[src/rtl/text_console_pkg.sv]
// Shared definitions for the text console: tram word layout, control characters, FSM states.
// A tram word is {bg, fg, zero pad, ucp}: the code point sits in the low UCP_W bits,
// fg directly above the pad, bg in the top CIDXW bits (widths come from the top's params).
package text_console_pkg;

  localparam int UCP_W   = 21;
  localparam int UCP_LSB = 0;

  localparam logic [UCP_W-1:0] CHAR_SPACE = 21'h00020;
  localparam logic [UCP_W-1:0] CHAR_LF    = 21'h0000A;
  localparam logic [UCP_W-1:0] CHAR_CR    = 21'h0000D;

  typedef enum logic [2:0] {
    ST_IDLE     = 3'd0,
    ST_PUT      = 3'd1,
    ST_NEWLINE  = 3'd2,
    ST_CLR_LINE = 3'd3,
    ST_CLR_ALL  = 3'd4
  } state_t;

endpackage

[src/rtl/text_console_addr_wrap.sv]
// Combinational tram address adder: y = (a + b) mod TOTAL, assuming a, b < TOTAL.
// Latency: 0 cycles (pure combinational).
// Backpressure: none; single compare-and-subtract, no divider.
module tram_addr_wrap #(
  parameter int ADDRW = 14,
  parameter int TOTAL = 2400
) (
  input  logic [ADDRW-1:0] a,
  input  logic [ADDRW-1:0] b,
  output logic [ADDRW-1:0] y
);

  localparam logic [ADDRW:0] TOTAL_W = (ADDRW+1)'(TOTAL);

  logic [ADDRW:0] sum;
  logic [ADDRW:0] sum_sub;

  // Operands are both below TOTAL, so one conditional subtract brings the sum back in range
  always_comb begin
    sum     = {1'b0, a} + {1'b0, b};
    sum_sub = sum - TOTAL_W;
    if (sum >= TOTAL_W) y = sum_sub[ADDRW-1:0];
    else                y = sum[ADDRW-1:0];
  end

endmodule

[src/rtl/text_console.sv]
// Character stream to tram writer with cursor, CR/LF, wrap, hardware scroll and clears.
// Latency: a printable code point is written one cycle after its handshake.
// Backpressure: ch_ready is high only in IDLE with no clear pending; clears stall the stream.
module text_console
  import text_console_pkg::*;
#(
  parameter int WORD      = 32,
  parameter int ADDRW     = 14,
  parameter int CIDXW     = 4,
  parameter int TRAM_HRES = 80,
  parameter int TRAM_VRES = 30
) (
  input  logic             clk,
  input  logic             rst_n,
  input  logic             ch_valid,
  output logic             ch_ready,
  input  logic [20:0]      ch_ucp,
  input  logic [CIDXW-1:0] colr_fg,
  input  logic [CIDXW-1:0] colr_bg,
  input  logic             clear,
  output logic             tram_we,
  output logic [ADDRW-1:0] tram_waddr,
  output logic [WORD-1:0]  tram_wdata,
  output logic [ADDRW-1:0] scroll_offs,
  output logic [ADDRW-1:0] cur_x,
  output logic [ADDRW-1:0] cur_y
);

  localparam int TOTAL = TRAM_HRES * TRAM_VRES;
  localparam int PAD_W = WORD - 2*CIDXW - UCP_W;

  localparam logic [ADDRW-1:0] HRES_A      = ADDRW'(TRAM_HRES);
  localparam logic [ADDRW-1:0] HRES_LAST   = ADDRW'(TRAM_HRES - 1);
  localparam logic [ADDRW-1:0] VRES_LAST   = ADDRW'(TRAM_VRES - 1);
  localparam logic [ADDRW-1:0] TOTAL_A     = ADDRW'(TOTAL);

  state_t           state;
  logic             clear_pend;
  logic [CIDXW-1:0] bg_q;        // bg of the last handshake, used for blanking
  logic [ADDRW-1:0] line_base;   // tram address of the cursor line
  logic [ADDRW-1:0] cnt;         // write counter for line / screen clears

  logic [ADDRW-1:0] cell_b;
  logic [ADDRW-1:0] cell_addr;
  logic [ADDRW-1:0] line_next;
  logic [ADDRW-1:0] scroll_next;
  logic             hs;
  logic             pend_next;

  function automatic logic [WORD-1:0] pack_word(input logic [CIDXW-1:0] bg,
                                                input logic [CIDXW-1:0] fg,
                                                input logic [UCP_W-1:0] ucp);
    pack_word = {bg, fg, {PAD_W{1'b0}}, ucp};
  endfunction

  // The line clear walks the same line_base + offset adder the cursor uses
  assign cell_b    = (state == ST_CLR_LINE) ? cnt : cur_x;
  assign hs        = ch_valid && ch_ready;
  assign pend_next = clear_pend | clear;

  tram_addr_wrap #(.ADDRW(ADDRW), .TOTAL(TOTAL)) u_cell (
    .a(line_base), .b(cell_b), .y(cell_addr)
  );

  tram_addr_wrap #(.ADDRW(ADDRW), .TOTAL(TOTAL)) u_line (
    .a(line_base), .b(HRES_A), .y(line_next)
  );

  tram_addr_wrap #(.ADDRW(ADDRW), .TOTAL(TOTAL)) u_scroll (
    .a(scroll_offs), .b(HRES_A), .y(scroll_next)
  );

  // Console FSM: handshake, cursor/scroll bookkeeping and all registered outputs
  always_ff @(posedge clk or negedge rst_n) begin
    if (!rst_n) begin
      state       <= ST_IDLE;
      clear_pend  <= 1'b0;
      bg_q        <= '0;
      line_base   <= '0;
      cnt         <= '0;
      ch_ready    <= 1'b0;
      tram_we     <= 1'b0;
      tram_waddr  <= '0;
      tram_wdata  <= '0;
      scroll_offs <= '0;
      cur_x       <= '0;
      cur_y       <= '0;
    end else begin
      tram_we <= 1'b0;
      case (state)
        ST_IDLE: begin
          if (clear_pend) begin
            // Full clear resets the view; the first write is issued on entry
            state       <= ST_CLR_ALL;
            clear_pend  <= 1'b0;
            ch_ready    <= 1'b0;
            scroll_offs <= '0;
            cur_x       <= '0;
            cur_y       <= '0;
            line_base   <= '0;
            tram_we     <= 1'b1;
            tram_waddr  <= '0;
            tram_wdata  <= pack_word(bg_q, bg_q, CHAR_SPACE);
            cnt         <= ADDRW'(1);
          end else begin
            clear_pend <= clear;
            ch_ready   <= !clear;
            if (hs) begin
              bg_q <= colr_bg;
              if (ch_ucp == CHAR_CR) begin
                cur_x <= '0;
              end else if (ch_ucp == CHAR_LF) begin
                cur_x    <= '0;
                state    <= ST_NEWLINE;
                ch_ready <= 1'b0;
              end else begin
                tram_we    <= 1'b1;
                tram_waddr <= cell_addr;
                tram_wdata <= pack_word(colr_bg, colr_fg, ch_ucp);
                state      <= ST_PUT;
                ch_ready   <= 1'b0;
              end
            end
          end
        end

        ST_PUT: begin
          clear_pend <= pend_next;
          if (cur_x < HRES_LAST) begin
            cur_x    <= cur_x + 1'b1;
            state    <= ST_IDLE;
            ch_ready <= !pend_next;
          end else begin
            cur_x <= '0;
            state <= ST_NEWLINE;
          end
        end

        ST_NEWLINE: begin
          clear_pend <= pend_next;
          if (cur_y < VRES_LAST) begin
            cur_y     <= cur_y + 1'b1;
            line_base <= line_next;
            state     <= ST_IDLE;
            ch_ready  <= !pend_next;
          end else begin
            // Scroll: the old top line becomes the new bottom line and gets blanked
            scroll_offs <= scroll_next;
            line_base   <= scroll_offs;
            state       <= ST_CLR_LINE;
            tram_we     <= 1'b1;
            tram_waddr  <= scroll_offs;
            tram_wdata  <= pack_word(bg_q, bg_q, CHAR_SPACE);
            cnt         <= ADDRW'(1);
          end
        end

        ST_CLR_LINE: begin
          clear_pend <= pend_next;
          if (cnt < HRES_A) begin
            tram_we    <= 1'b1;
            tram_waddr <= cell_addr;
            cnt        <= cnt + 1'b1;
          end else begin
            state    <= ST_IDLE;
            ch_ready <= !pend_next;
          end
        end

        ST_CLR_ALL: begin
          // Clear requests arriving here are already covered by this pass
          if (cnt < TOTAL_A) begin
            tram_we    <= 1'b1;
            tram_waddr <= cnt;
            cnt        <= cnt + 1'b1;
          end else begin
            state    <= ST_IDLE;
            ch_ready <= 1'b1;
          end
        end

        default: begin
          state    <= ST_IDLE;
          ch_ready <= 1'b0;
        end
      endcase
    end
  end

endmodule

[config.mk]
export PLATFORM = ihp-sg13g2
export DESIGN_NAME = text_console
export DESIGN_NICKNAME = d
export VERILOG_FILES = /design/src/rtl/text_console_pkg.sv /design/src/rtl/text_console_addr_wrap.sv /design/src/rtl/text_console.sv
export SDC_FILE = /design/constraint.sdc
export NUM_CORES = 1
export LEC_CHECK = 0
export ABC_AREA = 1
export BUFFER_PORTS_ARGS = -buffer_cell sg13g2_buf_2
export CORE_MARGIN = 24
export CORE_UTILIZATION = 43
export DETAILED_ROUTE_END_ITERATION = 12
export PLACE_DENSITY = 0.74
export SYNTH_ARGS = -nofsm -noshare
export SYNTH_HDL_FRONTEND = slang
export SYNTH_HIERARCHICAL = 1
export SYNTH_SLANG_ARGS = --single-unit
[constraint.sdc]
create_clock -name clk -period 4.8 [get_ports clk]
set_input_delay 0.96 -clock clk [delete_from_list [all_inputs] [get_ports clk]]
set_output_delay 0.96 -clock clk [all_outputs]
set_load 0.02 [all_outputs]
# Word-level counts from Yosys, hierarchy flattened
# Index checks and enable logic that the tools add are counted.
word_totals:
  register_bits: 126
  input_bits: 33
  output_inout_bits: 90
  elab_cells: 130
op_classes:
  n_addsub: 9
  order_cmp: 7
  eq_ne: 18
  muxes: 63
  n_bitwise: 2
  reduce_logical: 19
ops:
  columns: ["operator", "n"]
  rows:
  - ["14-bit 2-to-1 mux", 24]
  - ["32-bit 2-to-1 mux", 5]
  - ["14-bit case mux with 2 select lines", 4]
  - ["14-bit case mux with 4 select lines", 2]
  - ["32-bit case mux with 2 select lines", 1]
  - ["15-bit by 12-bit >= comparator with 1-bit output, second input constant", 3]
  - ["14-bit by 1-bit adder with 14-bit output, second input constant", 3]
  - ["21-bit by 4-bit == test with 1-bit output, second input constant", 2]
  - ["14-bit by 12-bit subtractor with 14-bit output, second input constant", 3]
  - ["14-bit by 7-bit adder with 15-bit output, second input constant", 2]
  - ["14-bit by 7-bit < comparator with 1-bit output, second input constant", 2]
  - ["14-bit by 14-bit adder with 15-bit output", 1]
  - ["1-bit 2-to-1 mux", 15]
  - ["3-bit 2-to-1 mux", 5]
  - ["3-bit case mux with 5 select lines", 1]
  - ["14-bit by 12-bit < comparator with 1-bit output, second input constant", 1]
  - ["14-bit by 5-bit < comparator with 1-bit output, second input constant", 1]
  - ["2-bit inequality test, second input constant", 7]
  - ["3-bit AND reduction", 4]
  - ["5-bit AND reduction", 2]
  - ["3-bit inequality test, second input constant", 3]
  - ["4-bit AND reduction", 2]
  - ["7-bit AND reduction", 1]
  - ["3-bit by 2-bit == test with 1-bit output, second input constant", 2]
  - ["17 further kinds", 22]

# Longest topological paths before layout
# Gate-level depths: netlist of run 1.
logic_depth:
  ltp_word: 10
  ltp_mapped: 33
  ltp_nobuf: 30

# By module
# The synthesis of run 1 kept the hierarchy.
modules_own_cells:
  columns: ["mod", "instances", "cells_per_inst", "area_per_inst_um2", "seq_area_each_um2"]
  rows:
  - ["text_console", 1, 754, 11019.6, 5682.7]
  - ["tram_addr_wrap (u_cell ...)", 2, 145, 1271.9, 0.0]
  - ["tram_addr_wrap (u_scroll)", 1, 144, 1241.0, 0.0]

# Worst setup path before layout of run 1
# OpenSTA, ideal clock, no wires.
synth_path:
  kind: "flip-flop to flip-flop"
  from: "register state[0]"
  to: "register tram_waddr[6]"
  setup_ps: 118
  arrival_time_ps: 2425
  t_required_ps: 4682
  slack_ps: 2257
  stages_incl_launch_ff: 29
  path_buffers: 3
  period_less_slack_ps: 2543
  path_cell_list: "dfrbpq_1 -> nand3_1 -> buf_4 -> buf_1 -> o21ai_1 -> nand2_2 -> o21ai_1 -> nand2_1 -> nand3_1 -> nand3_1 -> nand2_1 -> nand3_1 -> nor2b_1 -> nand2_1 -> nor2b_2 -> nor2_2 -> nor2_2 -> nand2_2 -> inv_2 -> nor2_2 -> nor2_2 -> nand3_1 -> buf_4 -> nand2_1 -> xnor2_1 -> inv_1 -> o21ai_1 -> nand3_1 -> nand2_1"
synth_via:
  elab_chain_len: 10
  elab_cells_between_ends: 23
  classes_between: "add/sub: 2; order compare: 1; eq/ne: 9; mux: 8; reduce/logical: 3"
synth_rtl:
  columns: ["item", "line_no", "source"]
  rows:
  - ["start, declared", "text_console.sv:37", "state_t state;"]
  - ["start signal, assigned", "text_console.sv:76", "state <= ST_IDLE;"]
  - ["start signal, assigned", "text_console.sv:94", "state <= ST_CLR_ALL;"]
  - ["start signal, assigned", "text_console.sv:114", "state <= ST_NEWLINE;"]
  - ["3-bit by 2-bit == test with 1-bit output *", "text_console.sv:57", "assign cell_b = (state == ST_CLR_LINE) ? cnt : cur_x;"]
  - ["14-bit 2-to-1 mux *", "text_console.sv:57", null]
  - ["via cell_b[0]", "text_console.sv:43", "logic [ADDRW-1:0] cell_b;"]
  - ["14-bit by 14-bit adder with 15-bit output *", "text_console_addr_wrap.sv:20", "sum = {1'b0, a} + {1'b0, b};"]
  - ["14-bit by 12-bit subtractor with 14-bit output or 15-bit by 12-bit >= comparator with 1-bit output (tied branches)", "text_console_addr_wrap.sv:21, text_console_addr_wrap.sv:22", null]
  - ["14-bit 2-to-1 mux *", "text_console_addr_wrap.sv:22", "if (sum >= TOTAL_W) y = sum_sub[ADDRW-1:0];"]
  - ["via cell_addr[6]", "text_console.sv:44", "logic [ADDRW-1:0] cell_addr;"]
  - ["14-bit 2-to-1 mux", "text_console.sv:112", "end else if (ch_ucp == CHAR_LF) begin"]
  - ["14-bit 2-to-1 mux", "text_console.sv:110", "if (ch_ucp == CHAR_CR) begin"]
  - ["14-bit 2-to-1 mux", "text_console.sv:108", "if (hs) begin"]
  - ["14-bit 2-to-1 mux", "text_console.sv:92", "if (clear_pend) begin"]
  - ["14-bit case mux with 4 select lines *", "text_console.sv:90", "case (state)"]
  - ["end signal, assigned", "text_console.sv:118", "tram_waddr <= cell_addr;"]
  - ["end signal, assigned", "text_console.sv:152", "tram_waddr <= scroll_offs;"]
  - ["end signal, assigned", "text_console.sv:162", "tram_waddr <= cell_addr;"]
  - ["end, declared", "text_console.sv:22", "output logic [ADDRW-1:0] tram_waddr,"]
# The timed path passes the listed nets; every way through them passes the cells marked *. The select of a mux whose other input is x is not followed.
# A chain may end at the register's enable or synchronous reset.

# Worst setup path after layout of run 1
layout_path:
  from: "register state[1]"
  to: "register tram_waddr[8]"
# The elaborated chain is that of the path after synthesis.

==> impl_metrics.tcl, run 1 <==
set metrics [dict create \
    dp_slack_ns 1.734 \
    drt_iter0_drc 454 \
    cp-end-kind "flop" \
    rsz0062_at_grt "no" \
    cts_tree "built" \
    tns_ns 0 \
    die_x_um 233.6 \
    layout_common_cells "359 x nand2_1, 142 x inv_1, 116 x dfrbpq_1" \
    ctsResizeCount 0 \
    crit_type "reg -> reg" \
    core_um2 33620 \
    synth_seq_area_share_pct 38.39 \
    fp.dieArea_um2 54550 \
    dp.cells 1378 \
    drive_gt1_share_pct 18.07 \
    ys_warn_count 6 \
    clk_latency_ns 0.37 \
    final_cells 1439 \
    clockBufferDepth 3 \
    cts_buffers 49 \
    dp_hpwl_mm 24.62 \
    final_hold_viol_count 0 \
    hold_ws_ns 0.2829 \
    fillers 1994 \
    synth.avg_cell_area_um2 12.46 \
    hold_path_class "reg -> reg" \
    drv_fanout 1 \
    status "complete, but fails checks" \
    port_buffers 112 \
    synthesis.area_um2 14810 \
    multi_input_area_um2 7771 \
    grt_max_degree 17 \
    ios 123 \
    finish.net_count 1462 \
    crit_fanout 8 \
    worst_pin_slew_ns 0.3747 \
    seqCellArea_um2 5683 \
    synth_top_flop_cell "dfrbpq_1" \
    period_minus_slack_ns 3.139 \
    final_common_cell "nand2_1" \
    grt_pass1_wl_mm 49.13 \
    grt_overflow_total 0 \
    critPathLaunchType "flop" \
    ir_worst_vdd_uv 12190 \
    cp_slowest_stage_delay_ns 0.33 \
    maxSlewHeadroom_pct 85.06 \
    finClkSkew_ns 0.004926 \
    cp.required_ns 5.05 \
    pwr_density_cell_nw_per_um2 268.1 \
    fin_ws_ns 1.661 \
    drv_cap 0 \
    syn_to_final_growth_pct 20.15 \
    drv_slew 0 \
    clock-sinks 116 \
    diodes 0 \
    synth-seq-cells 116 \
    finalWirelength_mm 31.06 \
    ys_types 34 \
    clk_pin_slew_ns 0.02 \
    critPathArrivalTime_ns 3.38 \
    ant_nets 0 \
    initial_core_util_pct 44.04 \
    routed_via_density 5.417 \
    setup_viol 0 \
    drt_drc_violations_left 0 \
    postCtsHoldBufs 0 \
    dr.pass1.iters 4 \
    violations "max-fanout violations" \
    cts_setup_buffers 0 \
    leakagePower_uw 1.084 \
    num_vias 7795 \
    gp_congestion 0.5574 \
    period_share_pct 65.40 \
    die_h_um 233.6 \
    grtUsageTotal_pct 7.632 \
    routedWlPerCell_um 21.59 \
    h-tree-depth 5 \
    antenna_found_initial 0 \
    num_rows 48 \
    grt_pass1_vias 7666 \
    cts_root_buf "buf_8" \
    syn-instance-count 1188 \
    num_tap_cells 0 \
    timing.fmax_mhz 318.6 \
    crit_slowest_cell "nand3_1" \
]
[area by class of cell]
class / instances / share of cell area (%)
Multi-Input combinational cell: 879 / 43.69
Clock inverter: 12 / 0.3672
Sequential cell: 116 / 31.95
Tie cell: 66 / 2.693
Timing Repair Buffer: 173 / 8.201
Clock buffer: 49 / 8.456
Inverter: 144 / 4.651
[state kept, by name, indices dropped and copies added (netlist names)]
name         count
tram_we          1
ch_ready         1
state            3
scroll_offs     14
cur_x            7
bg_q             4
cur_y           14
line_base       14
tram_wdata      29
cnt             14
clear_pend       1
tram_waddr      14
[per-layer routing]
| metal | track usage, % | wire [um] | vias up |
|---|---|---|---|
| Metal3 | 11.98 | 13590 | 182 |
| Metal2 | 19.26 | 16310 | 3384 |
| Metal4 | 0.04792 | 1160 | 0 |
| Metal5 | 0 | 0 | - |
| Metal1 | - | - | 4229 |
[metrics by stage]
| step | instance area [um2] | power [uW] | utilization [%] |
|---|---|---|---|
| final | 17790 | 4769 | 52.91 |
| after global routing | 17790 | 5047 | 52.91 |
| after CTS | 17790 | 4777 | 52.91 |
| after detailed placement | 16220 | 3374 | 48.25 |
| after global placement | 16220 | 3336 | 48.25 |
| after floorplan | 15270 | 3018 | - |
[path summary, 6_finish.rpt]
check	from	to	slack, ns	cells past startpoint
worst min register to register	tram_wdata[24]$_DFFE_PN0P_	tram_wdata[24]$_DFFE_PN0P_	0.28	2
min in group asynchronous	rst_n	tram_wdata[15]$_DFFE_PN0P_	0.83	1
max in group asynchronous	rst_n	tram_waddr[5]$_DFFE_PN0P_	3.09	5
worst max-delay path	state[1]$_DFFE_PN0P_	tram_waddr[8]$_DFFE_PN0P_	1.66	27
worst max register to register	state[1]$_DFFE_PN0P_	tram_waddr[8]$_DFFE_PN0P_	1.66	27
worst min-delay path	tram_wdata[24]$_DFFE_PN0P_	tram_wdata[24]$_DFFE_PN0P_	0.28	2
[kinds of logic (layout without fill, tap and decap cells)]
logic type	count (synthesis)	in the layout	synth area share (%)
and+or+nand+nor	684	684	38.01
AOI/OAI and AO/OA	138	138	8.891
buffers and inverters	191	378	9.033
DFF	116	116	38.39
xor gates and xnor gates	57	57	5.589
other	2	66	0.09805
[synth_stat cells (7+ instances only)]
master / instances / area share (%)
buf_2: 14 / 0.86
nand2_2: 50 / 3.7
dfrbpq_1: 116 / 38
a21oi_1: 29 / 1.8
inv_1: 130 / 4.8
a22oi_1: 28 / 2.1
nor2b_1: 26 / 1.6
o21ai_1: 78 / 4.8
xor2_1: 31 / 3.0
nor2_1: 70 / 3.4
nand3_1: 94 / 5.8
nand2_1: 359 / 18
or2_1: 16 / 0.98
nor2_2: 19 / 1.4
buf_4: 10 / 0.98
buf_1: 20 / 0.98
nand2b_1: 22 / 1.3
nor3_1: 7 / 0.43
inv_2: 9 / 0.44
xnor2_1: 26 / 2.5
[power by group]
part           internal, uW  total [uW]  switching (uW)
Clock                   994        1390             400
Sequential             1670        1800             130
Combinational           558        1570            1020
[worst max-delay path, delay by kind of cell, from the launching register on]
| family | cells | cell delay [ns] |
|---|---|---|
| and+or+nand+nor | 18 | 1.76 |
| AOI/OAI and AO/OA | 2 | 0.27 |
| buffers and inverters | 4 | 0.36 |
| xor gates and xnor gates | 3 | 0.41 |
| DFF | 1 | 0.24 |
Power figures use the tool's default switching activity.
==> run 2: changes to the inputs <==
ABC_AREA = 0   (was 1)
PLACE_DENSITY = 0.73   (was 0.74)
clock period = 3.06 ns   (was 4.8 ns; I/O delays follow)
==> impl_metrics.tcl, run 2 <==
set metrics [dict create \
    synth_most_common_cell "nand2_1" \
    finalWirelength_mm 38.24 \
    finish.net_count 1617 \
    cts_root_buf "buf_8" \
    ys_types 39 \
    top_register "tram_wdata" \
    initial_core_util_pct 44.09 \
    h-tree-depth 5 \
    ir_worst_vdd_uv 10390 \
    reg2reg_depth 20 \
    diodes 0 \
    ant_nets 0 \
    synthTopCellsByArea "dfrbpq_1 34%, nand2_1 7.3%, xnor2_1 5.8%" \
    critPathArrivalTime_ns 3.27 \
    cts_tree "built" \
    rsz0062_at_grt "yes" \
    yosys.area.top_type "dfrbpq_1" \
    grt_max_degree 17 \
    clockBufferDepth 3 \
    dr.pass1.iters 5 \
    utilization_pct 53.86 \
    synth_top_flop_cell "dfrbpq_1" \
    crit_fanout 7 \
    syn-instance-count 1241 \
    setup_viol 0 \
    seq_power_share_pct 38.0 \
    final_hold_viol_count 0 \
    hold_path_class "reg -> reg" \
    num_tap_cells 0 \
    drv_slew 0 \
    drive_gt1_share_pct 13.17 \
    clk_pin_slew_ns 0.02 \
    yosysTopAreaCellShare_pct 33.98 \
    period_minus_slack_ns 3.033 \
    drv_cap 0 \
    fp.dieArea_um2 60140 \
    p_clk_share_pct 29.3 \
    routedWlPerCell_um 23.99 \
    p_switching_uw 2325 \
    die_x_um 245.2 \
    cp-startpoint "state[1]$_DFFE_PN0P_" \
    critPathLaunchType "flop" \
    gp_congestion 0.4980 \
    cp.required_ns 3.30 \
    synthTopCellsByCount "169 x nand2_1, 120 x nor2_1, 116 x dfrbpq_1" \
    routed_via_density 6.083 \
    crit_type "reg -> reg" \
    worstReg2RegStart "state[1]$_DFFE_PN0P_" \
    cts_buffers 49 \
    worst_pin_slew_ns 0.5743 \
    cp_cell_sequence "nor2b_2 > and2_2 > nand2_1 > o21ai_1 > a22oi_1 > or2_2 > a221oi_1 > or4_2 > nand4_1 > a221oi_1 > o21ai_1 > buf_1 > a21oi_2 > a21oi_2 > a21o_1 > nand2_2 > mux2_1 > xnor2_1 > a221oi_1 > a21oi_1" \
    hold_ws_ns 0.2825 \
    syn_to_final_growth_pct 22.16 \
    cp-end-kind "flop" \
    drv_fanout 1 \
    final_cells 1594 \
    synth.avg_cell_area_um2 13.48 \
    grtUsageTotal_pct 8.156 \
    num_rows 51 \
    dp_hpwl_mm 30.03 \
    grt_overflow_total 0 \
    ys_warn_count 6 \
    fin_ws_ns 0.02671 \
    period_share_pct 99.13 \
    postCtsHoldBufs 0 \
    dp.cells 1509 \
    synth_seq_area_share_pct 33.98 \
    violations "max-fanout violations" \
    dp_slack_ns -0.02331 \
    ios 123 \
    port_buffers 112 \
    p_sw_share_pct 31.36 \
    finClkSkew_ns 0.01248 \
    grt_pass1_wl_mm 59.90 \
    maxSlewHeadroom_pct 77.10 \
    synthesis.area_um2 16730 \
    layout_common_cells "165 x nand2_1, 119 x nor2_1, 119 x buf_1" \
    antenna_found_initial 0 \
    tns_ns 0 \
    grt_pass1_vias 9404 \
    fillers 2185 \
    final_common_cell "nand2_1" \
    cp_common_cell "a221oi_1" \
    cp_slowest_stage_delay_ns 0.24 \
    clock-sinks 116 \
    regToRegEndpoint "tram_waddr[9]$_DFFE_PN0P_" \
    largest_reg_flops 29 \
    combPwrFrac_pct 32.8 \
    intPower_uw 5086 \
    synth-seq-cells 116 \
    timing.fmax_mhz 329.7 \
    num_vias 9697 \
    status "complete, but fails checks" \
    r2r_setup_slack_ns 0.03 \
    die_h_um 245.2 \
    pwr_density_cell_nw_per_um2 362.7 \
    core_um2 37940 \
    leakagePower_uw 1.203 \
    drt_iter0_drc 619 \
    crit_slowest_cell "a221oi_1" \
    clk_latency_ns 0.37 \
    drt_drc_violations_left 0 \
    crit_end "tram_waddr[9]$_DFFE_PN0P_" \
]
==> run 2: cell types whose count changed after synthesis, moves of 46 or more <==
| cell | change |
|---|---|
| a21oi_1 | +55 |
| a221oi_1 | +46 |
| nand2_1 | -190 |
| inv_1 | -63 |
| nor2_1 | +50 |
| and2_1 | +61 |
| nand2_2 | -48 |
| nand3_1 | -69 |
==> run 2: worst min-delay path by stage <==
| stage | from | cells after the start | slack (ns) | end |
|---|---|---|---|---|
| 2_1_floorplan | cnt[13]$_DFFE_PN0P_ | 1 | 0.28 | cnt[13]$_DFFE_PN0P_ |
| 3_3_place_gp | tram_wdata[6]$_DFFE_PN0P_ | 2 | 0.27 | tram_wdata[6]$_DFFE_PN0P_ |
| 3_5_place_dp | tram_wdata[19]$_DFFE_PN0P_ | 2 | 0.27 | tram_wdata[19]$_DFFE_PN0P_ |
| 4_1_cts | tram_wdata[27]$_DFFE_PN0P_ | 2 | 0.28 | tram_wdata[27]$_DFFE_PN0P_ |
| 5_1_grt | cur_y[10]$_DFFE_PN0P_ | 1 | 0.30 | cur_y[10]$_DFFE_PN0P_ |
| 6_report | tram_wdata[27]$_DFFE_PN0P_ | 2 | 0.28 | tram_wdata[27]$_DFFE_PN0P_ |
==> run 2: cell families (layout without fill, tap and decap cells) <==
group / after synthesis / after routing / synth area share, %
AND/OR/NAND/NOR: 555 / 555 / 28.93
AO/OA/AOI/OAI: 310 / 310 / 19.51
buffers and inverters: 144 / 365 / 7.149
flip-flops: 116 / 116 / 33.98
XOR/XNOR: 94 / 94 / 8.158
multiplexers: 20 / 20 / 2.191
other: 2 / 134 / 0.08679
==> run 2: routing by layer <==
metal	vias to the layer above	global-route usage, %	wire length [um]
Metal1	4959	-	-
Metal2	4431	20.50	20260
Metal3	298	12.59	16220
Metal4	9	0.3257	1679
Metal5	-	0.05101	84
==> run 2: cell type report <==
class,instances,area (um2),share of cell area (%)
Clock buffer,49,1504,7.361
Timing Repair Buffer,237,1954,9.563
Sequential cell,116,5683,27.81
Inverter,67,364.7,1.785
Multi-Input combinational cell,979,9890,48.40
Tie cell,134,972.5,4.759
Clock inverter,12,65.32,0.3197
==> run 2: per-stage QoR <==
step                instance area (um2)  total power [uW]
global placement                  18630              5125
floorplan                         17710              4610
detailed placement                18630              5170
finish                            20430              7412
global route                      20430              7826
CTS                               20230              7371
==> run 2: timing repair <==
action | in CTS | in global routing
pin swaps | 2 | 34
gates resized for setup | 1 | 16
setup endpoints to repair | 4 | 9
setup buffers | 3 | 21
==> run 2: worst max-delay path, delay by kind of cell (launching register included) <==
kind                   cells  cell delay, ns
AO/OA/AOI/OAI             10            1.35
multiplexers               1            0.18
XOR/XNOR                   1            0.10
buffers and inverters      1            0.11
AND/OR/NAND/NOR            7            0.98
flip-flops                 1            0.18
==> run 2: power by group through the flow <==
stage          combinational (uW)  clock (uW)  sequential [uW]
2_1_floorplan                1700           0             2910
3_3_place_gp                 2310           0             2820
3_5_place_dp                 2350           0             2820
4_1_cts                      2370        2190             2810
5_1_grt                      2700        2280             2850
6_report                     2430        2170             2810
==> run 3: changes to the inputs <==
PLACE_DENSITY = 0.75   (was 0.73)
SYNTH_HIERARCHICAL = unset   (was 1)
==> impl_metrics.tcl, run 3 <==
set metrics [dict create \
    synth_seq_area_share_pct 40.38 \
    routed_via_density 6.493 \
    synth_most_common_cell "nand2_1" \
    syn_to_final_growth_pct 11.92 \
    violations "max-fanout violations" \
    cts_root_buf "buf_8" \
    crit_type "reg -> reg" \
    clockBufferDepth 2 \
    finalWirelength_mm 29.45 \
    diodes 0 \
    postCtsHoldBufs 0 \
    drive_gt1_share_pct 12.36 \
    num_tap_cells 0 \
    drv_cap 0 \
    finClkSkew_ns 0.005544 \
    synthesis.area_um2 13230 \
    leakagePower_uw 1.013 \
    yosysTopAreaCellShare_pct 40.38 \
    drt_iter0_drc 441 \
    die_h_um 223.4 \
    drv_slew 0 \
    die_x_um 223.4 \
    ctsResizeCount 0 \
    drt_drc_violations_left 0 \
    cp-end-kind "flop" \
    synthTopCellsByArea "dfrbpq_1 40%, o21ai_1 8.0%, nand2_1 7.0%" \
    clk_pin_slew_ns 0.03 \
    num_rows 45 \
    critPathArrivalTime_ns 2.74 \
    grt_max_degree 17 \
    worst_pin_slew_ns 0.3735 \
    grt_overflow_total 0 \
    clk_latency_ns 0.30 \
    rsz0062_at_grt "no" \
    cts_setup_buffers 0 \
    ys_warn_count 1 \
    cts_buffers 17 \
    gp_congestion 0.5048 \
    grt_pass1_vias 6931 \
    dr.pass1.iters 5 \
    ir_worst_vdd_uv 12060 \
    setup_viol 0 \
    status "complete, but fails checks" \
    grtUsageTotal_pct 7.699 \
    yosys.area.top_type "dfrbpq_1" \
    initial_core_util_pct 44.38 \
    pwr_density_cell_nw_per_um2 214.0 \
    cp.required_ns 3.22 \
    ant_nets 0 \
    antenna_found_initial 0 \
    h-tree-depth 4 \
    dr_wl_metal4_um 960 \
    largest_reg_flops 29 \
    critPathLaunchType "flop" \
    fp.dieArea_um2 49900 \
    routedWlPerCell_um 27.37 \
    period_minus_slack_ns 2.571 \
    finish.net_count 1108 \
    fillers 1762 \
    synth.avg_cell_area_um2 13.80 \
    top_register "tram_wdata" \
    ios 123 \
    synthTopCellsByCount "127 x nand2_1, 116 x o21ai_1, 109 x dfrbpq_1" \
    placed_area_um2 14040 \
    period_share_pct 84.02 \
    fin_area_um2 14800 \
    dp_hpwl_mm 23.66 \
    synth_top_flop_cell "dfrbpq_1" \
    hold_ws_ns 0.2822 \
    wl_metal2_mm 15.56 \
    dp.cells 1056 \
    crit_fanout 8 \
    drv_fanout 1 \
    hold_path_class "reg -> reg" \
    tns_ns 0 \
    metal3WireLength_mm 12.83 \
    synth-seq-cells 109 \
    syn-instance-count 958 \
    ys_types 37 \
    cts_tree "built" \
    final_hold_viol_count 0 \
    layout_common_cells "127 x nand2_1, 116 x o21ai_1, 110 x buf_2" \
    maxSlewHeadroom_pct 85.11 \
    port_buffers 108 \
    final_common_cell "nand2_1" \
    grt_pass1_wl_mm 45.64 \
    num_vias 6987 \
    core_um2 29800 \
    final_cells 1076 \
    timing.fmax_mhz 389.0 \
    clock-sinks 109 \
]
==> run 3: changes by cell type after synthesis, sizes merged, moves of 17 or more <==
cell and delta:
xnor2 -56, buf +28, nand2 -43, nor2 -40, a221oi -33, xor2 -17, and2 -34, inv -28
==> run 3: worst paths after layout <==
check	start	end	slack, ns	cells past startpoint
hold reg to reg	tram_wdata[27]$_DFFE_PN0P_	tram_wdata[27]$_DFFE_PN0P_	0.28	2
setup reg to reg	state[0]$_DFFE_PN0P_	tram_waddr[7]$_DFFE_PN0P_	0.49	11
hold / removal	tram_wdata[27]$_DFFE_PN0P_	tram_wdata[27]$_DFFE_PN0P_	0.28	2
min in group asynchronous	rst_n	cur_y[7]$_DFFE_PN0P_	0.53	1
max in group asynchronous	rst_n	line_base[10]$_DFFE_PN0P_	1.82	4
setup / recovery	state[0]$_DFFE_PN0P_	tram_waddr[7]$_DFFE_PN0P_	0.49	11
==> run 3: cell type report <==
cell class / instances / area (um2) / area share [%]
multi-input cells: 704 / 6804 / 45.97
flip-flops and latches: 109 / 5340 / 36.07
repair buffers: 190 / 1579 / 10.66
clock buffers: 17 / 749.3 / 5.063
inverters: 39 / 212.3 / 1.434
tie cells: 14 / 101.6 / 0.6864
clock inverters: 3 / 16.33 / 0.1103
==> run 3: cell families after synthesis <==
group                  count (synthesis)  synth area share [%]
AO/OA/AOI/OAI                        253                 18.84
XOR/XNOR                              21                 2.305
buffers and inverters                144                 8.123
flip-flops                           109                 40.38
other                                  1               0.05488
multiplexers                          31                 4.404
AND/OR/NAND/NOR                      399                 25.89
==> run 3: critical path: stages, from the launching register on <==
cell,delay [ns]
dfrbpq_1,0.24
nand3b_1,0.34
buf_1,0.22
buf_1,0.17
o21ai_1,0.26
a21oi_1,0.13
o21ai_1,0.10
a22oi_1,0.10
o21ai_1,0.28
a21o_1,0.23
mux2_1,0.21
nor4_2,0.14
==> run 3: stage by stage <==
stage | worst slack [ns] | util [%] | total power [uW]
5_1_grt | 0.2941 | 49.67 | 3242
2_1_floorplan | 1.031 | - | 1949
3_5_place_dp | 0.4846 | 47.10 | 1985
6_report | 0.4891 | 49.67 | 3168
3_3_place_gp | 0.5423 | 47.10 | 1984
4_1_cts | 0.5310 | 49.67 | 3186
==> run 3: per-layer routing <==
layer / part of all wire, % / up-vias / GRT usage (%)
Metal4: 3.3 / 6 / 0.03443
Metal1: - / 3582 / -
Metal2: 53 / 3201 / 19.28
Metal5: 0.34 / - / 0.04801
Metal3: 44 / 198 / 12.16
==> run 3: report_power, final <==
part | internal, uW | switching (uW) | total, uW
Combinational | 17.6 | 37.8 | 55.6
Sequential | 1910 | 0 | 1910
Clock | 786 | 413 | 1200
Total | 2720 | 451 | 3170
